## config.mk

```make
export PLATFORM = asap7
export DESIGN_NAME = score_keeper
export DESIGN_NICKNAME = d
export VERILOG_FILES = /design/src/rtl/score_pkg.sv /design/src/rtl/rise_edge.sv /design/src/rtl/score_keeper.sv
export SDC_FILE = /design/constraint.sdc
export NUM_CORES = 1
export LEC_CHECK = 0
export ABC_AREA = 1
export ABC_CLOCK_PERIOD_IN_PS = 410
export BUFFER_PORTS_ARGS = -buffer_cell BUFx2_ASAP7_75t_R
export CAP_MARGIN = 20
export CORE_MARGIN = 2
export CORE_UTILIZATION = 40
export CORNER = TC
export CTS_CLUSTER_DIAMETER = 20
export DETAILED_ROUTE_END_ITERATION = 10
export SKIP_LAST_GASP = 1
export SYNTH_ARGS = -nofsm -noshare
export SYNTH_HDL_FRONTEND = slang
export SYNTH_HIERARCHICAL = 1
export SYNTH_MINIMUM_KEEP_SIZE = 0
export SYNTH_SLANG_ARGS = --single-unit
```

## constraint.sdc

```tcl
# times in ps, capacitances in fF
create_clock -name clk -period 410 [get_ports clk]
set_input_delay 41 -clock clk [delete_from_list [all_inputs] [get_ports clk]]
set_output_delay 41 -clock clk [all_outputs]
set_load 3 [all_outputs]
```

## src/rtl/score_pkg.sv

```systemverilog
// Shared state encodings and default parameter values for the score engine.
package score_pkg;

  // Round FSM encoding; ST_BAD is never entered in normal operation.
  typedef enum logic [1:0] {
    ST_IDLE    = 2'b00,
    ST_PLAYING = 2'b01,
    ST_OVER    = 2'b10,
    ST_BAD     = 2'b11
  } state_e;

  localparam int DEF_SCORE_W     = 16;
  localparam int DEF_MAX_SCORE   = 9999;
  localparam int DEF_TICK_DIV    = 1000000;
  localparam int DEF_COIN_POINTS = 10;

endpackage

```

## src/rtl/rise_edge.sv

```systemverilog
// Rising-edge detector: one-cycle pulse on the first clock that samples d high.
module rise_edge (
  input  logic clk,
  input  logic reset,
  input  logic d,
  output logic pulse
);

  logic d_q;

  // History register holding last sampled value of d.
  always_ff @(posedge clk or negedge reset) begin
    if (!reset) d_q <= 1'b0;
    else        d_q <= d;
  end

  assign pulse = d & ~d_q;

endmodule

```

## src/rtl/score_keeper.sv

```systemverilog
// Score engine: round FSM, survival tick divider, coin bonus, saturating score,
// high-score tracking and a registered display bus.
module score_keeper
  import score_pkg::*;
#(
  parameter int SCORE_W     = DEF_SCORE_W,
  parameter int MAX_SCORE   = DEF_MAX_SCORE,
  parameter int TICK_DIV    = DEF_TICK_DIV,
  parameter int COIN_POINTS = DEF_COIN_POINTS
) (
  input  logic               clk,
  input  logic               reset,
  input  logic               start,
  input  logic               coin,
  input  logic               collide,
  input  logic               pause,
  output logic [1:0]         state,
  output logic [SCORE_W-1:0] score,
  output logic [SCORE_W-1:0] high_score,
  output logic               new_high,
  output logic [SCORE_W-1:0] display_score
);

  // A divider of 1 still needs a one-bit counter to stay legal.
  localparam int TICK_W = (TICK_DIV > 1) ? $clog2(TICK_DIV) : 1;
  localparam logic [TICK_W-1:0]  TICK_LAST = TICK_W'(TICK_DIV - 1);
  localparam logic [SCORE_W:0]   MAX_EXT   = (SCORE_W + 1)'(MAX_SCORE);
  localparam logic [SCORE_W:0]   COIN_EXT  = (SCORE_W + 1)'(COIN_POINTS);
  localparam logic [SCORE_W:0]   ONE_EXT   = (SCORE_W + 1)'(1);

  logic start_ev, coin_ev, collide_ev;

  state_e              state_q, state_d;
  logic [SCORE_W-1:0]  score_q, score_d;
  logic [SCORE_W-1:0]  high_q, high_d;
  logic                new_high_q, new_high_d;
  logic [SCORE_W-1:0]  display_q, display_d;
  logic [TICK_W-1:0]   tick_q, tick_d;
  logic [SCORE_W:0]    add_pts;
  logic [SCORE_W:0]    sum;

  rise_edge u_start_edge (.clk(clk), .reset(reset), .d(start),   .pulse(start_ev));
  rise_edge u_coin_edge  (.clk(clk), .reset(reset), .d(coin),    .pulse(coin_ev));
  rise_edge u_hit_edge   (.clk(clk), .reset(reset), .d(collide), .pulse(collide_ev));

  // Next-state logic: FSM transitions, point accrual and high-score capture.
  always_comb begin
    state_d    = state_q;
    score_d    = score_q;
    high_d     = high_q;
    new_high_d = new_high_q;
    tick_d     = tick_q;
    add_pts    = '0;
    sum        = '0;

    case (state_q)
      ST_IDLE: begin
        if (start_ev) begin
          state_d    = ST_PLAYING;
          score_d    = '0;
          tick_d     = '0;
          new_high_d = 1'b0;
        end
      end

      ST_PLAYING: begin
        // Collision ends the round and suppresses any points this cycle.
        if (collide_ev) begin
          state_d = ST_OVER;
          if (score_q > high_q) begin
            high_d     = score_q;
            new_high_d = 1'b1;
          end
        end else if (!pause) begin
          if (tick_q == TICK_LAST) begin
            tick_d  = '0;
            add_pts = ONE_EXT;
          end else begin
            tick_d = tick_q + 1'b1;
          end
          if (coin_ev) add_pts = add_pts + COIN_EXT;
          // One extra bit keeps the overflow visible before clamping.
          sum     = {1'b0, score_q} + add_pts;
          score_d = (sum > MAX_EXT) ? MAX_EXT[SCORE_W-1:0] : sum[SCORE_W-1:0];
        end
      end

      ST_OVER: begin
        if (start_ev) begin
          state_d    = ST_PLAYING;
          score_d    = '0;
          tick_d     = '0;
          new_high_d = 1'b0;
        end
      end

      default: state_d = ST_IDLE;
    endcase

    // Display follows the post-edge values so it moves together with score.
    display_d = (state_d == ST_IDLE) ? high_d : score_d;
  end

  // State and datapath registers.
  always_ff @(posedge clk or negedge reset) begin
    if (!reset) begin
      state_q    <= ST_IDLE;
      score_q    <= '0;
      high_q     <= '0;
      new_high_q <= 1'b0;
      display_q  <= '0;
      tick_q     <= '0;
    end else begin
      state_q    <= state_d;
      score_q    <= score_d;
      high_q     <= high_d;
      new_high_q <= new_high_d;
      display_q  <= display_d;
      tick_q     <= tick_d;
    end
  end

  assign state         = state_q;
  assign score         = score_q;
  assign high_score    = high_q;
  assign new_high      = new_high_q;
  assign display_score = display_q;

endmodule
```

==> results of run 1 <==
[where the power goes]
group | internal, µW | switching (µW) | total, µW | leakage (µW)
logic | 138 | 222 | 359 | 0.0634
clock network | 56.6 | 73.9 | 131 | 0.00170
registers | 217 | 25.4 | 243 | 0.0124
total | 411 | 321 | 732 | 0.0775
[critical path: cells and delay by family, from the launching register on]
family,cells,cell delay [ps]
xor gates and xnor gates,1,41
and+or+nand+nor,9,171
AOI/OAI and AO/OA,4,54
adders and majority gates,2,46
DFF,1,67
buffers and inverters,2,33
[flip-flops by register name (all words and copies together), names as in the netlist]
name and flops:
u_coin_edge/d_q 1, tick_q 20, display_score 16, state 2
u_hit_edge/d_q 1, high_score 16, score 16, u_start_edge/d_q 1
new_high 1
[final timing paths]
check,start,endpoint,depth (start not counted)
max,tick_q[2]$_DFFE_PN0P_,display_score[0]$_DFF_PN0_,18
min,reset,display_score[5]$_DFF_PN0_,2
max reg2reg,tick_q[2]$_DFFE_PN0P_,display_score[0]$_DFF_PN0_,18
min reg2reg,new_high$_DFFE_PN0P_,new_high$_DFFE_PN0P_,1
max in group asynchronous,reset,display_score[2]$_DFF_PN0_,2
min in group clk,collide,u_hit_edge/d_q$_DFF_PN0_,3
[logic make-up (layout without fill, tap and decap cells)]
| group | Yosys count | in the layout |
|---|---|---|
| AO/OA/AOI/OAI | 114 | 114 |
| XOR/XNOR | 10 | 10 |
| other | 4 | 74 |
| buffers and inverters | 128 | 250 |
| adder cells (fa/ha/maj) | 4 | 4 |
| AND/OR/NAND/NOR | 254 | 254 |
| flip-flops | 74 | 74 |
[timing repair]
item                                    in CTS  in global routing
setup buffers                                2                  1
cloned                                       0                  0
endpoints found under the setup margin      26                 26
endpoints found under the hold margin        3                  0
gates resized for setup                      0                  0
hold buffers                                 6                  0
pin swaps                                    3                  1
[placed cells by master, fill, tap and decap left out, drive strengths merged]
cell	synthesis	final
BUF	21	141
INV	107	109
DFFASRHQN	74	74
TIEHI	4	74
NAND2	72	72
NOR2	64	64
AND2	45	45
AOI21	37	37
NAND3	32	32
OAI21	24	24
AO21	21	21
AND3	15	15
OR3	12	12
OA21	10	10
NOR3	9	9
OA211	7	7
AO32	6	6
XOR2	5	5
XNOR2	5	5
AO22	3	3
OR4	2	2
AOI22	2	2
AOI211	2	2
MAJ	2	2
OR2	2	2
FA	2	2
AO221	1	1
AOI221	1	1
AND5	1	1
[final cells by class]
type / count / area, µm²
Clock buffer: 12 / 1.27
Clock inverter: 2 / 0.160
Fill cell: 994 / 93.1
Inverter: 107 / 5.04
Multi-Input combinational cell: 382 / 41.6
Sequential cell: 74 / 28.1
Tap cell: 100 / 2.92
Tie cell: 74 / 3.24
Timing Repair Buffer: 129 / 10.5
[metal layers]
layer,GRT usage [%],up-vias
M3,13.4,228
M4,1.65,41
M1,-,2154
M5,1.71,0
M2,14.4,3115
M7,0,-
M6,0,0
[per-stage QoR]
stage	instances	power (µW)	hold slack, ps	util, %
2_1_floorplan	658	513	19.8	-
4_1_cts	879	737	4.77	49.9
3_3_place_gp	857	605	48.2	48.8
6_report	880	732	4.47	49.9
3_5_place_dp	857	606	48.2	48.8
5_1_grt	880	763	3.34	49.9
==> out/metrics.cfg, run 1 <==
[route]
firstDrtPassIters=3
drt_iter0_markers=59
drcViolationCount=0
top_layer_used=M5
m3_wirelength_um=853
routed_wl_um=1680
ant_nets=0
wl_m2_um=672
route.vias.total=5538
m4_length_um=114
wl_per_cell_um=1.91
vias_per_cell=6.29

[pwr]
power_leakage_uw=0.0775
ir_drop_mv=1.97
power.density_nw_per_um2=7900

[synth]
syn-cell-area_um2=76.6
synth_cells=588
synthArstFlopShare_pct=100
yosys.area_share.simple_pct=34.5
yosysWarnings=35
synth-seq-cells=74
synth_top_area_share_pct=36.6
synth-xor-area-share_pct=2.09
yosys-top-cells-count=93 x INVx1, 74 x DFFASRHQNx1, 64 x NAND2x1
synth_most_common_cell=INVx1
yosysTopAreaCell=DFFASRHQNx1
synth.area.top_cells=DFFASRHQNx1 37%, NAND2x1 7.3%, NOR2x1 6.7%
ys_seq_area_share_pct=36.6
synth_comb_area_leader=simple AND/OR/NAND/NOR gates
synth.distinct_cells=40
synth_top_flop_cell=DFFASRHQNx1
synthAdderAreaFrac_pct=0.876
syn_area_per_cell_um2=0.130
synth_compound_area_share_pct=16.8

[sta]
tns_ps=-510
tightest_slew_ps=138
setup_viol=24
rsz0062_at_grt=true
fmax_mhz=2280
relSlewSlack_pct=57.0
slew_viol_final=0
hold_violations=0
min_period_ps=439
setup_ws_ps=-29.2
skew_ps=5.04
fin_crit_sh_pct=107

[clocking]
clk_latency_ps=65
cts-root-buf=BUFx4
cts_tree=built
clockBufferDepth=2
cts_buffers=9
cts.sinks=74
htree_levels=3
path_clk_slew_ps=24

[cells_and_area]
area_growth_pct=21.1
diodes=0
stdcell_area_um2=92.8
nNetsFinal=785
layout-drive-gt1-share_pct=32.1

[setup_path]
crit_chain=NOR2x1, AND2x2, NAND3x1, NOR2x1, NAND2x2, FAx1, AND2x2, FAx1, XOR2x2, INVx2, OAI21x1, NOR2x1, AOI21x1, NAND2x2, BUFx6f, NAND3x1, AOI21x1, AOI21x1
reg2reg_setup_slack_ps=-29
slowest_stage=DFFASRHQNx1
arrival_ps=483
end_kind=register
worstSetupStartpointType=register
worstPathRequired_ps=453
cp_max_fo=7
critPathKind=reg2reg
slowest_delay_ps=67

[placement]
portBuffers=56
hpwlAfterDp_um=1330
gp_congestion=0.559
placed_area_um2=90.6
dpl_worst_slack_ps=-36.5

[global_routing]
grt_max_degree=75
grt_overflow=0
grt_pass1_vias=5319
groute.usage.overall_pct=6.44
grt_pass1_wl_um=2670

[floorplan]
chipWidth_um=17.8
dieArea_um2=318
ios=57
die_h_um=17.8
core-area_um2=186
initial_core_util_pct=41.2
rows=50

[run_status]
outcome=complete, but fails checks
violations=negative setup slack

[job]
maxCapViolCount=0

[worst_hold_path]
hold_path.class=in2async

Power figures use the tool's default switching activity.
==> run 2: changes to the inputs <==
- ABC_CLOCK_PERIOD_IN_PS: 410 -> 350
- SLEW_MARGIN: unset -> 20
- clock period: 410 -> 350 ps (I/O delays scaled with it)
==> out/metrics.cfg, run 2 (synthesis gave the netlist of run 1 again) <==
[clocking]
htree_levels=3  ; unchanged
cts-root-buf=BUFx4
cts_tree=built
cts_buffers=9  ; unchanged
clockBufferDepth=2  ; unchanged
path_clk_slew_ps=24  ; about the same
clk_latency_ps=65  ; about the same
cts.sinks=74  ; unchanged

[setup_path]
worstSetupStartpointType=register
arrival_ps=484  ; +2 ps
crit_chain=NAND2x1, NOR2x1, NAND3x1, NOR2x1, NAND2x2, FAx1, AND2x2, FAx1, XOR2x2, INVx2, OAI21x1, NOR2x1, AOI21x1, NAND2x2, BUFx6f, NAND3x1, AOI21x1, AOI21x1
slowest_delay_ps=69  ; +2 ps
cp_max_fo=7  ; unchanged
critPathKind=reg2reg
worstPathRequired_ps=394  ; -59 ps
slowest_stage=DFFASRHQNx1
end_kind=register

[route]
routed_wl_um=1800  ; +7.1%
vias_per_cell=6.26  ; -0.54%
drt_iter0_markers=62  ; +5.1%
wl_per_cell_um=1.89  ; -1.2%
ant_nets=0  ; unchanged
firstDrtPassIters=3  ; unchanged
route.vias.total=5971  ; +7.8%
drcViolationCount=0  ; unchanged

[sta]
min_period_ps=440  ; +1.06 ps
fin_crit_sh_pct=126  ; +19 points
setup_viol=50  ; +110%
setup_ws_ps=-90.3  ; -61.1 ps
relSlewSlack_pct=45.1  ; -12 points
fmax_mhz=2270  ; -0.24%
hold_violations=0  ; unchanged
slew_viol_final=0  ; unchanged
rsz0062_at_grt=true
tightest_slew_ps=176  ; +38.0 ps
skew_ps=5.60  ; +0.564 ps
tns_ps=-2452  ; -1942 ps

[cells_and_area]
layout-drive-gt1-share_pct=41.1  ; +9.0 points
diodes=0  ; unchanged
multi_input_area_um2=43.1  ; +3.6%
area_growth_pct=32.8
regArea_um2=28.1  ; unchanged
largest_register=tick_q
fill_cells=1022  ; +2.8%
largest_reg_flops=20  ; unchanged
stdcell_area_um2=102  ; +9.7%
nNetsFinal=858  ; +9.3%
final_common_cell=BUFx3
mostFrequentLayoutCells=125 x BUFx3, 83 x INVx1, 74 x DFFASRHQNx1, 74 x TIEHIx1, 65 x BUFx2

[floorplan]
ios=57  ; unchanged
rows=50  ; unchanged
initial_core_util_pct=41.2  ; unchanged
die_h_um=17.8  ; unchanged
core-area_um2=186  ; unchanged
dieArea_um2=318  ; unchanged
chipWidth_um=17.8  ; unchanged

[placement]
portBuffers=56  ; unchanged
dpl_worst_slack_ps=-93.7  ; -57.2 ps
hpwlAfterDp_um=1430  ; +7.4%
gp_congestion=0.555  ; -0.75%
placed_area_um2=96.4  ; +6.4%

[global_routing]
grt_overflow=0  ; unchanged
grt_pass1_wl_um=2870  ; +7.3%
groute.usage.overall_pct=6.93  ; +0.49 points
grt_pass1_vias=5721  ; +7.6%
grt_max_degree=36  ; -52%

[pwr]
power.density_nw_per_um2=9120  ; +15%
power_leakage_uw=0.0958  ; +24%
ir_drop_mv=2.61  ; +33%

[worst_hold_path]
hold_path.class=in2reg

[job]
maxCapViolCount=0  ; unchanged

[run_status]
violations=negative setup slack
outcome=complete, but fails checks

-- run 2: layout make-up --
cell class                 instances  share of cell area (%)
tap                              100                    2.87
timing repair buffer             201                    17.2
sequential                        74                    27.6
multi-input combinational        383                    42.4
clock inverter                     1                  0.0717
inverter                         107                    5.09
clock buffer                      14                    1.62
tie                               74                    3.18
-- run 2: where the power goes --
part	switching [µW]	total (µW)	internal, µW
clock network	86.8	173	86.2
logic	276	474	198
registers	26.4	281	254
-- run 2: path summary, 6_finish.rpt --
check / startpoint / end / slack, ps / cells after the start
setup / recovery: tick_q[11]$_DFFE_PN0P_ / display_score[3]$_DFF_PN0_ / -90 / 18
hold / removal: collide / u_hit_edge/d_q$_DFF_PN0_ / 5 / 3
setup reg to reg: tick_q[11]$_DFFE_PN0P_ / display_score[3]$_DFF_PN0_ / -90 / 18
hold reg to reg: new_high$_DFFE_PN0P_ / new_high$_DFFE_PN0P_ / 57 / 1
max in group asynchronous: reset / score[1]$_DFF_PN0_ / 235 / 3
min in group asynchronous: reset / display_score[15]$_DFF_PN0_ / 9 / 2
-- run 2: critical path, delay by kind of cell, from the launching register on --
kind                       cells  cell delay (ps)
adders and majority gates      2               44
AOI/OAI and AO/OA              4               54
buffers and inverters          2               33
DFF                            1               69
and+or+nand+nor                9              183
xor gates and xnor gates       1               31
-- run 2: per-stage QoR --
stage	hold WS (ps)	cells	power (µW)	util [%]
floorplan	13.8	658	605	-
global placement	42.1	914	752	51.9
detailed placement	42.4	914	755	51.9
CTS	1.08	948	936	54.4
global route	0.836	954	967	54.7
finish	5.02	954	928	54.7
-- run 2: metal layers --
layer	GRT usage (%)	vias to the layer above	wire length, µm
M1	-	2300	-
M2	15.1	3346	695
M3	15.1	279	948
M4	1.48	46	111
M5	1.74	0	43
M6	0	0	0
M7	0	-	0
-- run 2: what timing repair did --
action / 4_1_cts / 5_1_grt
hold buffers: 7 / 0
setup buffers: 11 / 9
pin swaps: 24 / 25
resized for setup: 24 / 3
endpoints found under the hold margin: 10 / 0
gates cloned: 1 / 0
endpoints found under the setup margin: 51 / 51
